===== src/rtl/dct_sched_pkg.sv =====
// dct_sched_pkg
// Shared types and constants for the DCT engine scheduler.
//   state_t  : scheduler FSM states (IDLE, BUSY)
//   ROWS     : rows per 8x8 block handed to the 1-D DCT engine
//   id_width : width of a requester id for a given requester count
package dct_sched_pkg;

    typedef enum logic [0:0] {
        IDLE = 1'b0,
        BUSY = 1'b1
    } state_t;

    localparam int ROWS = 8;

    // Requester id width; a single requester still needs one bit.
    function automatic int id_width(input int n);
        if (n > 1) begin
            return $clog2(n);
        end else begin
            return 1;
        end
    endfunction

endpackage


===== src/rtl/dct_sched_if.sv =====
// dct_sched_if
// Per-requester row handshake bundle between the component sources (Y, Cb, Cr)
// and the scheduler.
//   req_valid : requester has a row
//   req_ready : scheduler takes the row when valid & ready
//   req_data  : row samples, W bytes per requester
//   req_sof   : first block of frame, meaningful on row 0 only
// Modports: master = requester side, slave = scheduler side.
interface dct_sched_if
    import dct_sched_pkg::*;
#(
    parameter int N_REQ = 3,
    parameter int W     = 8
) ();

    logic [N_REQ-1:0]            req_valid;
    logic [N_REQ-1:0]            req_ready;
    logic [N_REQ-1:0][W*8-1:0]   req_data;
    logic [N_REQ-1:0]            req_sof;

    modport master (
        output req_valid,
        output req_data,
        output req_sof,
        input  req_ready
    );

    modport slave (
        input  req_valid,
        input  req_data,
        input  req_sof,
        output req_ready
    );

endinterface


===== src/rtl/dct_sched_rr_arbiter.sv =====
// rr_arbiter
// Combinational round-robin pick: grants the first set bit of req at or after
// ptr, wrapping cyclically over N_REQ requesters.
//   req    : request vector
//   ptr    : highest-priority requester index
//   gnt_oh : one-hot grant (all zero when nothing requests)
//   gnt_id : encoded grant index
//   any    : at least one request is set
module rr_arbiter
    import dct_sched_pkg::*;
#(
    parameter int N_REQ = 3
) (
    input  logic [N_REQ-1:0]              req,
    input  logic [id_width(N_REQ)-1:0]    ptr,
    output logic [N_REQ-1:0]              gnt_oh,
    output logic [id_width(N_REQ)-1:0]    gnt_id,
    output logic                          any
);

    localparam int ID_W = id_width(N_REQ);

    logic found_s;
    int   ptr_c_s;
    int   idx_s;

    assign any = |req;

    // Cyclic scan starting at ptr; first hit wins.
    always_comb begin
        gnt_oh  = '0;
        gnt_id  = '0;
        found_s = 1'b0;
        idx_s   = 0;
        // An out-of-range pointer is treated as requester 0.
        if (int'(ptr) < N_REQ) begin
            ptr_c_s = int'(ptr);
        end else begin
            ptr_c_s = 0;
        end
        for (int k = 0; k < N_REQ; k++) begin
            idx_s = ptr_c_s + k;
            if (idx_s >= N_REQ) begin
                idx_s = idx_s - N_REQ;
            end else begin
                idx_s = idx_s;
            end
            if (!found_s && req[idx_s]) begin
                found_s        = 1'b1;
                gnt_oh[idx_s]  = 1'b1;
                gnt_id         = ID_W'(idx_s);
            end else begin
                found_s = found_s;
            end
        end
    end

endmodule


===== src/rtl/dct_sched.sv =====
// dct_sched
// Block-granular round-robin scheduler sharing one 8-point 1-D DCT engine
// between N_REQ component requesters. Whole 8-row blocks are streamed into
// the engine with generated sob/eob/sof, and the owner id is delayed through
// a PIPE+1 stage tag pipeline so out_id lines up with engine result beats.
// Ports:
//   clk, rst      : clock, asynchronous active-high reset
//   req           : requester handshake bundle (slave side)
//   eng_valid/sob/eob/sof, eng_data : registered engine inputs
//   eng_res_valid : engine out_valid, compared against the tag pipeline
//   out_valid     : tag pipeline valid, aligned with the engine result
//   out_id        : requester owning the current result row
//   tag_err       : sticky, engine result valid disagreed with tag pipeline
module dct_sched
    import dct_sched_pkg::*;
#(
    parameter int W     = 8,
    parameter int PIPE  = 8,
    parameter int N_REQ = 3
) (
    input  logic                          clk,
    input  logic                          rst,
    dct_sched_if.slave                    req,
    output logic                          eng_valid,
    output logic                          eng_sob,
    output logic                          eng_eob,
    output logic                          eng_sof,
    output logic [W*8-1:0]                eng_data,
    input  logic                          eng_res_valid,
    output logic                          out_valid,
    output logic [id_width(N_REQ)-1:0]    out_id,
    output logic                          tag_err
);

    localparam int                ID_W     = id_width(N_REQ);
    localparam int                RW       = $clog2(ROWS);
    localparam int                DW       = W * 8;
    localparam logic [RW-1:0]     LAST_ROW = RW'(ROWS - 1);
    localparam logic [ID_W-1:0]   LAST_ID  = ID_W'(N_REQ - 1);

    state_t             state_r;
    state_t             state_nxt_s;
    logic [ID_W-1:0]    gnt_r;
    logic [ID_W-1:0]    gnt_nxt_s;
    logic [ID_W-1:0]    rr_ptr_r;
    logic [ID_W-1:0]    rr_ptr_nxt_s;
    logic [RW-1:0]      row_r;
    logic [RW-1:0]      row_nxt_s;
    logic [N_REQ-1:0]   ready_r;
    logic [N_REQ-1:0]   ready_nxt_s;

    logic               accept_s;
    logic               last_s;
    logic [ID_W-1:0]    ptr_inc_s;
    logic [ID_W-1:0]    arb_ptr_s;
    logic [N_REQ-1:0]   arb_oh_s;
    logic [ID_W-1:0]    arb_id_s;
    logic               arb_any_s;

    logic               eng_valid_r;
    logic               eng_sob_r;
    logic               eng_eob_r;
    logic               eng_sof_r;
    logic [DW-1:0]      eng_data_r;

    logic               tag_v_r  [PIPE+1];
    logic [ID_W-1:0]    tag_id_r [PIPE+1];
    logic               tag_err_r;

    // ready_r is one-hot on gnt while BUSY, so this is the row transfer.
    assign accept_s  = (state_r == BUSY) && req.req_valid[gnt_r];
    assign last_s    = accept_s && (row_r == LAST_ROW);
    assign ptr_inc_s = (gnt_r == LAST_ID) ? '0 : gnt_r + ID_W'(1);

    // During the row-7 accept the pointer that takes effect is gnt+1, so the
    // re-arbitration already uses it; in IDLE the stored pointer applies.
    assign arb_ptr_s = (state_r == BUSY) ? ptr_inc_s : rr_ptr_r;

    rr_arbiter #(
        .N_REQ (N_REQ)
    ) u_arb (
        .req    (req.req_valid),
        .ptr    (arb_ptr_s),
        .gnt_oh (arb_oh_s),
        .gnt_id (arb_id_s),
        .any    (arb_any_s)
    );

    assign req.req_ready = ready_r;

    assign eng_valid = eng_valid_r;
    assign eng_sob   = eng_sob_r;
    assign eng_eob   = eng_eob_r;
    assign eng_sof   = eng_sof_r;
    assign eng_data  = eng_data_r;
    assign out_valid = tag_v_r[PIPE];
    assign out_id    = tag_id_r[PIPE];
    assign tag_err   = tag_err_r;

    // Next-state, grant, row counter and next ready vector.
    always_comb begin
        state_nxt_s  = state_r;
        gnt_nxt_s    = gnt_r;
        row_nxt_s    = row_r;
        rr_ptr_nxt_s = rr_ptr_r;
        ready_nxt_s  = ready_r;
        case (state_r)
            IDLE: begin
                // Grant only; the first row is taken the following cycle.
                if (arb_any_s) begin
                    state_nxt_s = BUSY;
                    gnt_nxt_s   = arb_id_s;
                    ready_nxt_s = arb_oh_s;
                end else begin
                    ready_nxt_s = '0;
                end
            end
            BUSY: begin
                if (last_s) begin
                    row_nxt_s    = '0;
                    rr_ptr_nxt_s = ptr_inc_s;
                    // The finishing requester's own valid is part of this
                    // vote, so it keeps the grant when nobody else asks.
                    if (arb_any_s) begin
                        gnt_nxt_s   = arb_id_s;
                        ready_nxt_s = arb_oh_s;
                    end else begin
                        state_nxt_s = IDLE;
                        ready_nxt_s = '0;
                    end
                end else if (accept_s) begin
                    row_nxt_s = row_r + RW'(1);
                end else begin
                    // Requester stalled: bubble, row and grant hold.
                    row_nxt_s = row_r;
                end
            end
            default: begin
                state_nxt_s  = IDLE;
                gnt_nxt_s    = '0;
                row_nxt_s    = '0;
                rr_ptr_nxt_s = '0;
                ready_nxt_s  = '0;
            end
        endcase
    end

    // FSM, grant, pointer, row and ready registers.
    always_ff @(posedge clk or posedge rst) begin
        if (rst) begin
            state_r  <= IDLE;
            gnt_r    <= '0;
            rr_ptr_r <= '0;
            row_r    <= '0;
            ready_r  <= '0;
        end else begin
            state_r  <= state_nxt_s;
            gnt_r    <= gnt_nxt_s;
            rr_ptr_r <= rr_ptr_nxt_s;
            row_r    <= row_nxt_s;
            ready_r  <= ready_nxt_s;
        end
    end

    // Engine input registers: one beat per accepted row, zeroed on bubbles.
    always_ff @(posedge clk or posedge rst) begin
        if (rst) begin
            eng_valid_r <= 1'b0;
            eng_sob_r   <= 1'b0;
            eng_eob_r   <= 1'b0;
            eng_sof_r   <= 1'b0;
            eng_data_r  <= '0;
        end else begin
            eng_valid_r <= accept_s;
            eng_sob_r   <= accept_s && (row_r == '0);
            eng_eob_r   <= last_s;
            // req_sof is only meaningful on the first row of a block.
            eng_sof_r   <= accept_s && (row_r == '0) && req.req_sof[gnt_r];
            eng_data_r  <= accept_s ? req.req_data[gnt_r] : '0;
        end
    end

    // Tag shift register: stage 0 captures this cycle's accept, the last
    // stage lands in the same cycle as the engine result.
    always_ff @(posedge clk or posedge rst) begin
        if (rst) begin
            for (int i = 0; i <= PIPE; i++) begin
                tag_v_r[i]  <= 1'b0;
                tag_id_r[i] <= '0;
            end
        end else begin
            tag_v_r[0]  <= accept_s;
            tag_id_r[0] <= gnt_r;
            for (int i = 1; i <= PIPE; i++) begin
                tag_v_r[i]  <= tag_v_r[i-1];
                tag_id_r[i] <= tag_id_r[i-1];
            end
        end
    end

    // Sticky alignment check between engine result valid and tag pipeline.
    always_ff @(posedge clk or posedge rst) begin
        if (rst) begin
            tag_err_r <= 1'b0;
        end else begin
            tag_err_r <= tag_err_r | (eng_res_valid != tag_v_r[PIPE]);
        end
    end

endmodule


===== src/flat_wrapper.sv =====
// flat-port wrapper written by rule: the top's interface ports become plain ports
module dct_sched_flat import dct_sched_pkg::*;
#(
    parameter int W     = 8,
    parameter int PIPE  = 8,
    parameter int N_REQ = 3
)
  (clk, rst, eng_valid, eng_sob, eng_eob, eng_sof, eng_data, eng_res_valid, out_valid, out_id, tag_err, req_req_valid, req_req_data, req_req_sof, req_req_ready);
  dct_sched_if #(.N_REQ(N_REQ), .W(W)) req_i ();
  input  logic clk;
  input  logic rst;
  output logic eng_valid;
  output logic eng_sob;
  output logic eng_eob;
  output logic eng_sof;
  output logic [W*8-1:0] eng_data;
  input  logic eng_res_valid;
  output logic out_valid;
  output logic [id_width(N_REQ)-1:0] out_id;
  output logic tag_err;
  input wire logic [$bits(req_i.req_valid)-1:0] req_req_valid;
  input wire logic [$bits(req_i.req_data)-1:0] req_req_data;
  input wire logic [$bits(req_i.req_sof)-1:0] req_req_sof;
  output wire logic [$bits(req_i.req_ready)-1:0] req_req_ready;
  assign req_i.req_valid = req_req_valid;
  assign req_i.req_data = req_req_data;
  assign req_i.req_sof = req_req_sof;
  assign req_req_ready = req_i.req_ready;
  dct_sched #(.W(W), .PIPE(PIPE), .N_REQ(N_REQ)) u_core (.clk(clk), .rst(rst), .req(req_i), .eng_valid(eng_valid), .eng_sob(eng_sob), .eng_eob(eng_eob), .eng_sof(eng_sof), .eng_data(eng_data), .eng_res_valid(eng_res_valid), .out_valid(out_valid), .out_id(out_id), .tag_err(tag_err));
endmodule

===== config.mk =====
export PLATFORM = ihp-sg13g2
export DESIGN_NAME = dct_sched_flat
export DESIGN_NICKNAME = d
export VERILOG_FILES = /design/src/rtl/dct_sched_pkg.sv /design/src/rtl/dct_sched_if.sv /design/src/rtl/dct_sched_rr_arbiter.sv /design/src/rtl/dct_sched.sv /design/src/flat_wrapper.sv
export SDC_FILE = /design/constraint.sdc
export NUM_CORES = 1
export LEC_CHECK = 0
export ABC_AREA = 1
export BUFFER_PORTS_ARGS = -buffer_cell sg13g2_buf_4
export CAP_MARGIN = 20
export CORE_ASPECT_RATIO = 1.4
export CORE_MARGIN = 18
export CORE_UTILIZATION = 41
export DETAILED_ROUTE_END_ITERATION = 7
export GPL_TIMING_DRIVEN = 0
export HOLD_SLACK_MARGIN = 0.12
export MAX_ROUTING_LAYER = Metal4
export PLACE_DENSITY_LB_ADDON = 0.2
export SYNTH_ARGS = -nofsm -noshare
export SYNTH_HDL_FRONTEND = slang
export SYNTH_SLANG_ARGS = --single-unit

===== constraint.sdc =====
create_clock -name clk -period 2.2 [get_ports clk]
set_input_delay 0 -clock clk [delete_from_list [all_inputs] [get_ports clk]]
set_output_delay 0 -clock clk [all_outputs]
set_load 0.02 [all_outputs]

---- Word-level counts from Yosys, hierarchy flattened ----
Cells that the tools add are included.
storage, ports and cells
  register bits after elaboration ......... 106
  input port bits ......................... 201
  logic and storage cells ................. 117
operators by class
  add/sub/neg operators ................... 7
  $lt $le $gt $ge ......................... 11
  equal/unequal tests ..................... 4
  mux-type cells .......................... 47
  bitwise operators ....................... 4
  reduce and logical (&&, ||, !) cells .... 16
operators with widths
  operator               count
  $bmux 64 s2            1
  $mux 64                2
  $ge 32x1->1 const B    3
  $lt 32x4->1 const B    3
  $mux 32                3
  $ge 32x3->1 const B    1
  $sub 32x3->32 const B  1
  $mux 3                 7
  $mux 2                 8
  $mux 1                 15
  $bmux 1 s2             5
  $logic_and 1x1->1      9
  $sub 3x2->4 const B    2
  $demux 1 s2            3
  $ge 3x2->1 const B     2
  $or 3x3->3             2
  $pmux 3 s2             1
  $pmux 2 s2             1
  $reduce_and 2->1       2
  $add 2x1->3 const B    1
  $add 2x2->3 const B    1
  $add 3x1->3 const B    1
  $eq 3x3->1 const B     1
  $logic_not 3->1        1
  other kinds (12)       13

---- Longest topological paths before layout ----
Gate-level depths: netlist (run 1).
  word-level depth ........................ 20
  depth in mapped cells ................... 14
  gate-level depth less buffers ........... 14

---- By module ----
A second synthesis (run 1) with hierarchy kept.
second synthesis, totals
  cell total of the unflattened synthesis .. 429
  area, all modules ....................... 8044.4 µm²
modules (own cells, without submodules)
  module      instances  cells each  area each (µm²)  sequential area each (µm²)
  dct_sched   1          388         7696.0           5192.8
  rr_arbiter  1          41          348.3            0.0

---- Worst setup path after synthesis (run 1) ----
No wires, ideal clock.
  path type ............................... flip-flop to flip-flop
  start ................................... register u_core.state_r
  end ..................................... register u_core.ready_r[2], in the netlist u_core.req.req_ready[2]
  library setup time ...................... 117 ps
  data arrival time ....................... 984 ps
  required time ........................... 2083 ps
  setup slack ............................. 1099 ps
  stages on the path, launching flop included .. 14
  clock period less this slack ............ 1101 ps
  cell sequence ........................... dfrbpq_1 -> buf_8 -> nand3_1 -> nand2_1 -> nand2_2 -> nand2_2 -> nor2b_1 -> nor2_1 -> nand2_2 -> nor2b_1 -> nor2b_1 -> nand2_1 -> nand2_1 -> nand2_1
between the ends
  cells in the longest elaborated chain, start to end .. 18
ends and longest elaborated chain
  what                                                    line              source
  from (decl)                                             dct_sched.sv:41   state_t state_r;
  from (signal assigned)                                  dct_sched.sv:157  state_r <= state_nxt_s;
  branches (longest 18 deep; another with $sub 32x3->32)  --
  to (signal assigned)                                    dct_sched.sv:161  ready_r <= ready_nxt_s;
  to (decl)                                               dct_sched.sv:49   logic [N_REQ-1:0] ready_r;
Parallel ways; which one is timed is not known. The select of a mux whose other input is x is not followed.
A chain may end at the register's enable or synchronous reset.

---- Worst setup path after layout (run 1) ----
  start ................................... register u_core.gnt_r[1]
  end ..................................... register u_core.eng_data_r[18], in the netlist u_core.eng_data[18]
between the ends
  cells in the longest elaborated chain, start to end .. 4
ends and longest elaborated chain
  what                          line              source
  from (decl)                   dct_sched.sv:43   logic [ID_W-1:0] gnt_r;
  from (signal assigned)        dct_sched.sv:158  gnt_r <= gnt_nxt_s;
  $bmux 1 s2                    dct_sched.sv:71   assign accept_s = (state_r == BUSY) && req.req_valid[gnt_r];
  $mux 1 (not written as such)  dct_sched.sv:71
  $logic_and 1x1->1             dct_sched.sv:71
  $mux 64 *                     dct_sched.sv:179  eng_data_r <= accept_s ? req.req_data[gnt_r] : '0;
  to (signal assigned)          dct_sched.sv:179
  to (decl)                     dct_sched.sv:64   logic [DW-1:0] eng_data_r;
Every way passes the cells marked *; elsewhere a longest branch is shown, timed or not. The select of a mux whose other input is x is not followed.

==> flow_summary.json, run 1 <==
{
  "num-fill-cells": 638,
  "gp_congestion": 0.779,
  "grt_pass1_wl_um": 42000,
  "overflow": 0,
  "violations": "fanout limit",
  "post-route-min-period_ns": 1.97,
  "worstSetupStartpointType": "flip-flop",
  "hold_ws_ns": 0.190,
  "cp.required_ns": 2.38,
  "die_y_um": 201,
  "maxCapViolations": 0,
  "grt_start_max_net_pins": 17,
  "area_delta_synth_final_pct": 91.5,
  "yosysSeqAreaShare_pct": 64.9,
  "final_common_cell": "buf_4",
  "antenna_found_initial": 0,
  "drc": 0,
  "syn_area_per_cell_um2": 18.7,
  "root_buffer": "buf_8",
  "viasPerCell": 5.73,
  "final_cell_mix": "275 x buf_4, 136 x dlygate4sd3_1, 106 x dfrbpq_1, 93 x nand2_1, 74 x buf_1",
  "power_leakage_nw": 433,
  "path_class": "reg2reg",
  "first_global_vias": 5309,
  "cts_buffers": 17,
  "maxSlewViolCount": 0,
  "portBuffers": 275,
  "finalHoldViolations": 0,
  "htree_levels": 4,
  "arrival_ns": 2.14,
  "synth_top_area_share_pct": 64.9,
  "core-area_um2": 19100,
  "cts.sinks": 106,
  "insertion_delay_ns": 0.30,
  "setup_violations": 0,
  "syn_area_um2": 8000,
  "synth_cell_types": 21,
  "dr.pass1.iters": 5,
  "num_tap_cells": 0,
  "end_kind": "flip-flop",
  "status": "complete, but fails checks",
  "synth_top_area_cell": "dfrbpq_1",
  "drv_fanout": 1,
  "utilization_pct": 80.2,
  "crit_fanout": 8,
  "fmax_ghz": 0.509,
  "peakVddDrop_mv": 10.2,
  "synth.area.top_cells": "dfrbpq_1 65%, a22oi_1 8.8%, nand2_1 8.4%",
  "die_x_um": 154,
  "drive_gt1_share_pct": 33.8,
  "hold_class": "reg2reg",
  "syn_nets": 629,
  "antenna_left": 0,
  "multiInputGateArea_um2": 2490,
  "vias": 5198,
  "ios": 276,
  "postCtsSetupBuffers": 0,
  "num_antenna_cells": 0,
  "hpwl_um": 21000,
  "fp-row-count": 43,
  "fin_skew_ns": 0.00510,
  "ys_seq_elements": 106,
  "drt-initial-drc-count": 311,
  "wirelength_um": 28900,
  "nets": 1104,
  "post_drt_wl_per_cell_um": 31.9,
  "grt_use_total_pct": 17.5,
  "ff_latch_area_um2": 5190,
  "cts_tree": "done",
  "finalCritPeriodShare_pct": 89.3,
  "die_area_um2": 31000,
  "clkTransAtPathRegs_ns": 0.03,
  "postSynthCellCount": 428,
  "power_density_nw_per_um2": 584,
  "start_util_pct": 41.9,
  "rsz0062_at_grt": "false",
  "worstMarginPinSlew_ns": 0.250,
  "clk_path_buf_depth": 2,
  "yosysWarnings": 1,
  "relSlewSlack_pct": 90.0
}
## critical path: stages, from the launching register on
cell	delay, ns
dfrbpq_1	0.22
inv_1	0.07
nand2_1	0.10
inv_1	0.07
nand2_1	0.04
nand3_1	0.08
nand2_2	0.05
buf_1	0.11
buf_1	0.22
buf_1	0.17
buf_1	0.22
a21oi_1	0.10
dlygate4sd3_1	0.40
## report_power, final
part           switching (mW)  internal, mW
clock network           0.554          1.10
logic                    1.62          1.73
registers               0.183          3.76
## cells in the mapped netlist
library cell    n
a21oi_1        66
a21oi_2         1
a221oi_1        1
a22oi_1        65
buf_1          30
buf_8           1
dfrbpq_1      106
inv_1          13
inv_2           1
nand2_1        93
nand2_2         6
nand2b_1        7
nand3_1         9
nand3b_1        1
nor2_1         10
nor2_2          5
nor2b_1         8
nor3_1          2
o21ai_1         1
xnor2_1         1
xor2_1          1
## state kept, by name, indices dropped and copies added (netlist names)
name and count:
u_core.eng_sob 1, u_core.out_valid 1, u_core.rr_ptr_r 2, u_core.tag_id_r 16, u_core.req.req_ready 3, u_core.tag_err 1, u_core.gnt_r 2, u_core.eng_eob 1
u_core.state_r 1, u_core.tag_v_r 7, u_core.eng_valid 1, u_core.eng_sof 1, u_core.row_r 3, u_core.eng_data 64, u_core.out_id 2
## routing by layer
layer	GRT usage [%]	routed length (µm)
Metal4	1.10	1630
Metal3	16.3	11000
Metal5	-	0
Metal2	35.5	16300
## cell type report
cell class / count / area share, %
clock inverter: 6 / 0.213
timing repair buffer: 456 / 42.7
sequential: 106 / 33.9
multi-input combinational: 277 / 16.2
buffer: 31 / 1.57
inverter: 14 / 0.509
clock buffer: 17 / 4.89
## kinds of logic after synthesis
family                    count (synthesis)  synth area share [%]
buffers and inverters                    45                  3.99
xor gates and xnor gates                  2                 0.363
AOI/OAI and AO/OA                       134                  16.8
DFF                                     106                  64.9
and+or+nand+nor                         141                  13.9
## per-stage QoR
step | power (mW) | setup TNS, ns | worst slack (ns) | cell area [µm²] | cells
2_1_floorplan | 5.13 | 0 | 0.170 | 8000 | 428
3_3_place_gp | 6.43 | -48.71 | -0.477 | 12000 | 703
3_5_place_dp | 6.58 | 0 | 0.596 | 12300 | 747
4_1_cts | 8.86 | 0 | 0.230 | 15300 | 906
5_1_grt | 9.30 | 0 | 0.0615 | 15300 | 907
6_report | 8.94 | 0 | 0.235 | 15300 | 907
## what timing repair did
item | CTS | global route
hold buffers | 136 | 0
gates resized for setup | 0 | 1
endpoints found under the setup margin | 0 | 1
hold endpoints to repair | 74 | 0
## worst paths after layout
path,slack [ns],end,from,cells after the start
worst max-delay path,0.23,u_core.eng_data[18],u_core.gnt_r[1],12
worst min-delay path,0.19,u_core.tag_v_r[3],u_core.tag_v_r[4],0
worst max register to register,0.23,u_core.eng_data[18],u_core.gnt_r[1],12
worst min register to register,0.19,u_core.tag_v_r[3],u_core.tag_v_r[4],0
max in group asynchronous,0.96,u_core.tag_err,rst,7
min in group asynchronous,0.51,u_core.eng_data[30],rst,4
(Power assumes the default switching activity.)
==> inputs of run 2 (changes only) <==
--- a/config.mk
+++ b/config.mk
@@ -10,7 +10,7 @@
 export CAP_MARGIN = 20
 export CORE_ASPECT_RATIO = 1.4
 export CORE_MARGIN = 18
-export CORE_UTILIZATION = 41
+export CORE_UTILIZATION = 49
 export DETAILED_ROUTE_END_ITERATION = 7
 export GPL_TIMING_DRIVEN = 0
 export HOLD_SLACK_MARGIN = 0.12
==> constraint.sdc (replaced) <==
create_clock -name clk -period 2.4 [get_ports clk]
set_input_delay 0 -clock clk [delete_from_list [all_inputs] [get_ports clk]]
set_output_delay 0 -clock clk [all_outputs]
set_load 0.02 [all_outputs]
==> run 2 against run 1 <==
  * The run ends with fanout limit, setup timing unresolved
  * Wire length rose by 75%
  * Die area down 13%
  * Cell count up 0.77%
  * Power increased by 1.2%
  * Sequential cell count stayed put
  * Non-clock buffer count up 7
  * Setup slack worse by 0.34 ns
  * Utilization increased by 17 points
  * Hold slack better by 0.011 ns
  * Fmax shrank 21%
  * Via count increased by 39%
  * Highest routed layer unchanged
  * Global-route usage rose by 10 points
==> flow_summary.json, run 2 (synthesis results as in run 1) <==
{
  "multiInputGateArea_um2": 2510,
  "overflow": 0,
  "vias": 7203,
  "drc": 0,
  "antenna_left": 0,
  "first_global_vias": 6083,
  "post-route-min-period_ns": 2.50,
  "fin_area_um2": 15400,
  "drive_gt1_share_pct": 34.7,
  "gp_congestion": 0.795,
  "drv_fanout": 1,
  "path_cells": "inv_1, nand2_2, inv_1, nand2_1, nand3_1, dlygate4sd3_1, nand2_2, buf_2, buf_4, buf_1, buf_2, a21oi_1, dlygate4sd3_1",
  "area_delta_synth_final_pct": 93.0,
  "antenna_found_initial": 0,
  "cts_buffers": 17,
  "num_antenna_cells": 0,
  "cts_tree": "done",
  "clkTransAtPathRegs_ns": 0.03,
  "final_common_cell": "buf_4",
  "ff_latch_area_um2": 5190,
  "peakVddDrop_mv": 9.62,
  "nets": 1111,
  "placed_cell_area_um2": 12300,
  "grt_start_max_net_pins": 17,
  "worstSetupStartpointType": "flip-flop",
  "path_class": "reg2reg",
  "dr.pass1.iters": 7,
  "maxCapViolations": 0,
  "fmax_ghz": 0.400,
  "htree_levels": 4,
  "cp.required_ns": 2.57,
  "post_drt_wl_per_cell_um": 55.5,
  "relSlewSlack_pct": 86.3,
  "worst_slack_ns": -0.103,
  "cts.sinks": 106,
  "finalHoldViolations": 0,
  "max_stage_delay_ns": 0.44,
  "die_x_um": 144,
  "hpwl_um": 21500,
  "final_cell_mix": "278 x buf_4, 138 x dlygate4sd3_1, 106 x dfrbpq_1, 92 x nand2_1, 73 x buf_1",
  "insertion_delay_ns": 0.30,
  "finalCritPeriodShare_pct": 104,
  "largest_reg_flops": 64,
  "viasPerCell": 7.88,
  "ios": 276,
  "grt_use_total_pct": 27.5,
  "root_buffer": "buf_8",
  "wirelength_um": 50700,
  "grt_pass1_wl_um": 56200,
  "clk_path_buf_depth": 2,
  "num_tap_cells": 0,
  "setup_violations": 40,
  "start_util_pct": 50.5,
  "violations": "fanout limit, setup timing",
  "power_density_nw_per_um2": 586,
  "core-area_um2": 15900,
  "die_y_um": 187,
  "hold_class": "reg2reg",
  "slowest_stage": "dlygate4sd3_1",
  "end_kind": "flip-flop",
  "fin_skew_ns": 0.00777,
  "num-fill-cells": 158,
  "portBuffers": 275,
  "drt-initial-drc-count": 1133,
  "die_area_um2": 27000,
  "arrival_ns": 2.68,
  "crit_fanout": 8,
  "status": "complete, but fails checks",
  "dp_cells": 747,
  "maxSlewViolCount": 0,
  "fp-row-count": 39,
  "stdcell_count": 914,
  "power_leakage_nw": 268,
  "worstMarginPinSlew_ns": 0.344
}
==> run 2: cell types whose count changed in the layout (fill, tap and decap cells not counted), sizes merged <==
| cell | delta |
|---|---|
| dlygate4sd3 | +2 |
| buf | +5 |
==> run 2: area by class of cell <==
type,instances,share of cell area (%)
timing repair buffer,463,43.0
sequential,106,33.6
multi-input combinational,277,16.3
clock buffer,17,4.85
buffer,31,1.57
inverter,14,0.505
clock inverter,6,0.212
==> run 2: what timing repair did <==
action                                 in CTS  in global routing
setup endpoints to repair                   0                 52
endpoints found under the hold margin      75                  1
resized for setup                           0                 14
setup buffers                               0                  4
hold buffers                              137                  2
==> run 2: final timing paths <==
| kind | startpoint | cells past startpoint | end | slack [ns] |
|---|---|---|---|---|
| hold / removal | u_core.tag_id_r[14] | 0 | u_core.tag_id_r[12] | 0.20 |
| min in group asynchronous | rst | 4 | u_core.tag_id_r[14] | 0.60 |
| max in group asynchronous | rst | 7 | u_core.eng_data[30] | 0.90 |
| setup reg to reg | u_core.gnt_r[1] | 13 | u_core.eng_data[37] | -0.10 |
| hold reg to reg | u_core.tag_id_r[14] | 0 | u_core.tag_id_r[12] | 0.20 |
| setup / recovery | u_core.gnt_r[1] | 13 | u_core.eng_data[37] | -0.10 |
==> run 2: power by group <==
part           internal (mW)  switching (mW)
logic                   1.63            2.03
clock network           1.01           0.641
registers               3.44           0.305
total                   6.08            2.98
==> run 2: metal layers <==
| metal | wire [µm] | global-route usage (%) |
|---|---|---|
| Metal2 | 20900 | 53.7 |
| Metal3 | 17400 | 23.3 |
| Metal4 | 12400 | 6.76 |
| Metal5 | 0 | - |
==> run 2: through the flow <==
step | hold WS [ns] | setup TNS (ns) | power [mW] | util [%] | setup WS, ns
floorplan | 0.110 | 0 | 4.71 | - | 0.370
finish | 0.201 | -1.48 | 9.05 | 97.4 | -0.103
global placement | 0.175 | -24.56 | 5.88 | 75.7 | -0.246
CTS | 0.183 | 0 | 8.15 | 96.7 | 0.112
detailed placement | 0.178 | 0 | 6.05 | 77.7 | 0.771
global route | 0.201 | -3.64 | 9.16 | 97.4 | -0.140
==> run 2: critical path: cells and delay by family (launching register included) <==
family / cells / cell delay [ns]
DFF: 1 / 0.23
buffers and inverters: 8 / 1.59
AOI/OAI and AO/OA: 1 / 0.14
and+or+nand+nor: 4 / 0.40
==> inputs of run 3 (changes only) <==
--- a/config.mk
+++ b/config.mk
@@ -8,7 +8,7 @@
 export ABC_AREA = 1
 export BUFFER_PORTS_ARGS = -buffer_cell sg13g2_buf_4
 export CAP_MARGIN = 20
-export CORE_ASPECT_RATIO = 1.4
+export CORE_ASPECT_RATIO = 0.75
 export CORE_MARGIN = 18
 export CORE_UTILIZATION = 49
 export DETAILED_ROUTE_END_ITERATION = 7
==> run 3 against run 2 <==
  * The flow finishes with violations (fanout limit)
  * Sequential power fell by 1%
  * Non-clock buffer count fell by 8
  * Sequential share of layout area rose by 0.24 points
  * Fmax rose by 7.4%
==> flow_summary.json, run 3 (synthesis results as in run 1) <==
{
  "status": "complete, but fails checks",
  "violations": "fanout limit",
  "antenna_left": 0,
  "die_y_um": 147,
  "num-fill-cells": 237,
  "drc": 0,
  "cts.sinks": 106,
  "finalPower_mw": 8.81,
  "die_x_um": 184,
  "cts_buffers": 17,
  "viasPerCell": 7.29,
  "power_density_nw_per_um2": 575,
  "gp_congestion": 0.755,
  "power_leakage_nw": 278,
  "die_area_um2": 26900,
  "crit_fanout": 8,
  "htree_levels": 4,
  "placed_cell_area_um2": 12300,
  "peakVddDrop_mv": 23.4,
  "hold_class": "in2async",
  "antenna_found_initial": 0,
  "portBuffers": 275,
  "fmax_ghz": 0.429,
  "drt-initial-drc-count": 888,
  "path_class": "reg2reg",
  "num_antenna_cells": 0,
  "maxSlewViolCount": 0,
  "grt_pass1_wl_um": 56100,
  "drive_gt1_share_pct": 34.8,
  "post-route-min-period_ns": 2.33,
  "grt_start_max_net_pins": 17,
  "slowest_stage": "dlygate4sd3_1",
  "finalHoldViolations": 0,
  "post_drt_wl_per_cell_um": 48.1,
  "clk_path_buf_depth": 2,
  "setup_violations": 0,
  "finalSetupTns_ns": 0,
  "num_tap_cells": 0,
  "first_global_vias": 6142,
  "finalCritPeriodShare_pct": 97.1,
  "grt_use_total_pct": 27.0,
  "fin_skew_ns": 0.0117,
  "root_buffer": "buf_8",
  "fin_area_um2": 15300,
  "cp_common_cell": "buf_1",
  "end_kind": "flip-flop",
  "final_common_cell": "buf_4",
  "start_util_pct": 49.7,
  "largest_reg_flops": 64,
  "max_stage_delay_ns": 0.43,
  "vias": 6604,
  "hpwl_um": 21800,
  "relSlewSlack_pct": 88.0,
  "postCtsSetupBuffers": 0,
  "ff_latch_area_um2": 5190,
  "worstMarginPinSlew_ns": 0.301,
  "multiInputGateArea_um2": 2490,
  "r2r_cells": 9,
  "area_delta_synth_final_pct": 91.6,
  "drv_fanout": 1,
  "ios": 276,
  "final_cell_mix": "278 x buf_4, 134 x dlygate4sd3_1, 106 x dfrbpq_1, 92 x nand2_1, 68 x buf_1",
  "cts_tree": "done",
  "clkTransAtPathRegs_ns": 0.03,
  "worstSetupStartpointType": "flip-flop",
  "maxCapViolations": 0,
  "core-area_um2": 16100,
  "insertion_delay_ns": 0.31,
  "overflow": 0,
  "nets": 1103,
  "wirelength_um": 43600,
  "fp-row-count": 29,
  "dr.pass1.iters": 4,
  "path_cells": "inv_1, nor2_1, buf_1, buf_1, buf_1, buf_1, nand2_1, a21oi_1, dlygate4sd3_1",
  "arrival_ns": 2.51,
  "cp.required_ns": 2.58
}
## run 3: per-stage QoR
step                utilization, %  std cells  setup WS (ns)  hold WS [ns]
global placement              74.5        703         -0.321         0.175
floorplan                        -        428          0.370         0.110
CTS                           95.1        906         0.0881         0.147
finish                        95.2        906         0.0700         0.178
detailed placement            76.5        748          0.882         0.177
global route                  95.2        906       -0.00868         0.169
## run 3: repair_timing
action / in CTS / in global routing
resized for setup: 0 / 12
endpoints found under the hold margin: 74 / 0
hold buffers: 135 / 0
endpoints found under the setup margin: 0 / 54
## run 3: worst max-delay path: cells and delay by family (launching register included)
family / cells / cell delay, ns
compound gates: 1 / 0.17
simple gates: 2 / 0.39
buf+inv: 6 / 1.42
flops: 1 / 0.24
## run 3: final timing paths
path	startpoint	endpoint	slack (ns)
max	u_core.gnt_r[1]	u_core.eng_data[28]	0.07
min	rst	u_core.tag_v_r[3]	0.18
max reg2reg	u_core.gnt_r[1]	u_core.eng_data[28]	0.07
min reg2reg	u_core.tag_id_r[6]	u_core.tag_id_r[4]	0.19
max in group asynchronous	rst	u_core.eng_data[48]	1.54
min in group clk	u_core.tag_id_r[6]	u_core.tag_id_r[4]	0.19
## run 3: power by group
| group | total [mW] | switching (mW) | internal [mW] |
|---|---|---|---|
| Combinational | 3.48 | 1.88 | 1.61 |
| Clock | 1.63 | 0.619 | 1.01 |
| Sequential | 3.70 | 0.261 | 3.44 |
| Total | 8.81 | 2.76 | 6.05 |
## run 3: cell type report
class	count	share of cell area, %
sequential	106	33.9
multi-input combinational	277	16.3
inverter	14	0.509
clock buffer	17	4.89
timing repair buffer	455	42.7
buffer	31	1.60
clock inverter	6	0.213
## run 3: metal layers
metal	vias to the layer above	track usage, %	wire, µm
Metal3	746	26.0	16800
Metal2	3323	50.3	19600
Metal5	-	-	0
Metal1	2535	-	-
Metal4	0	5.05	7130
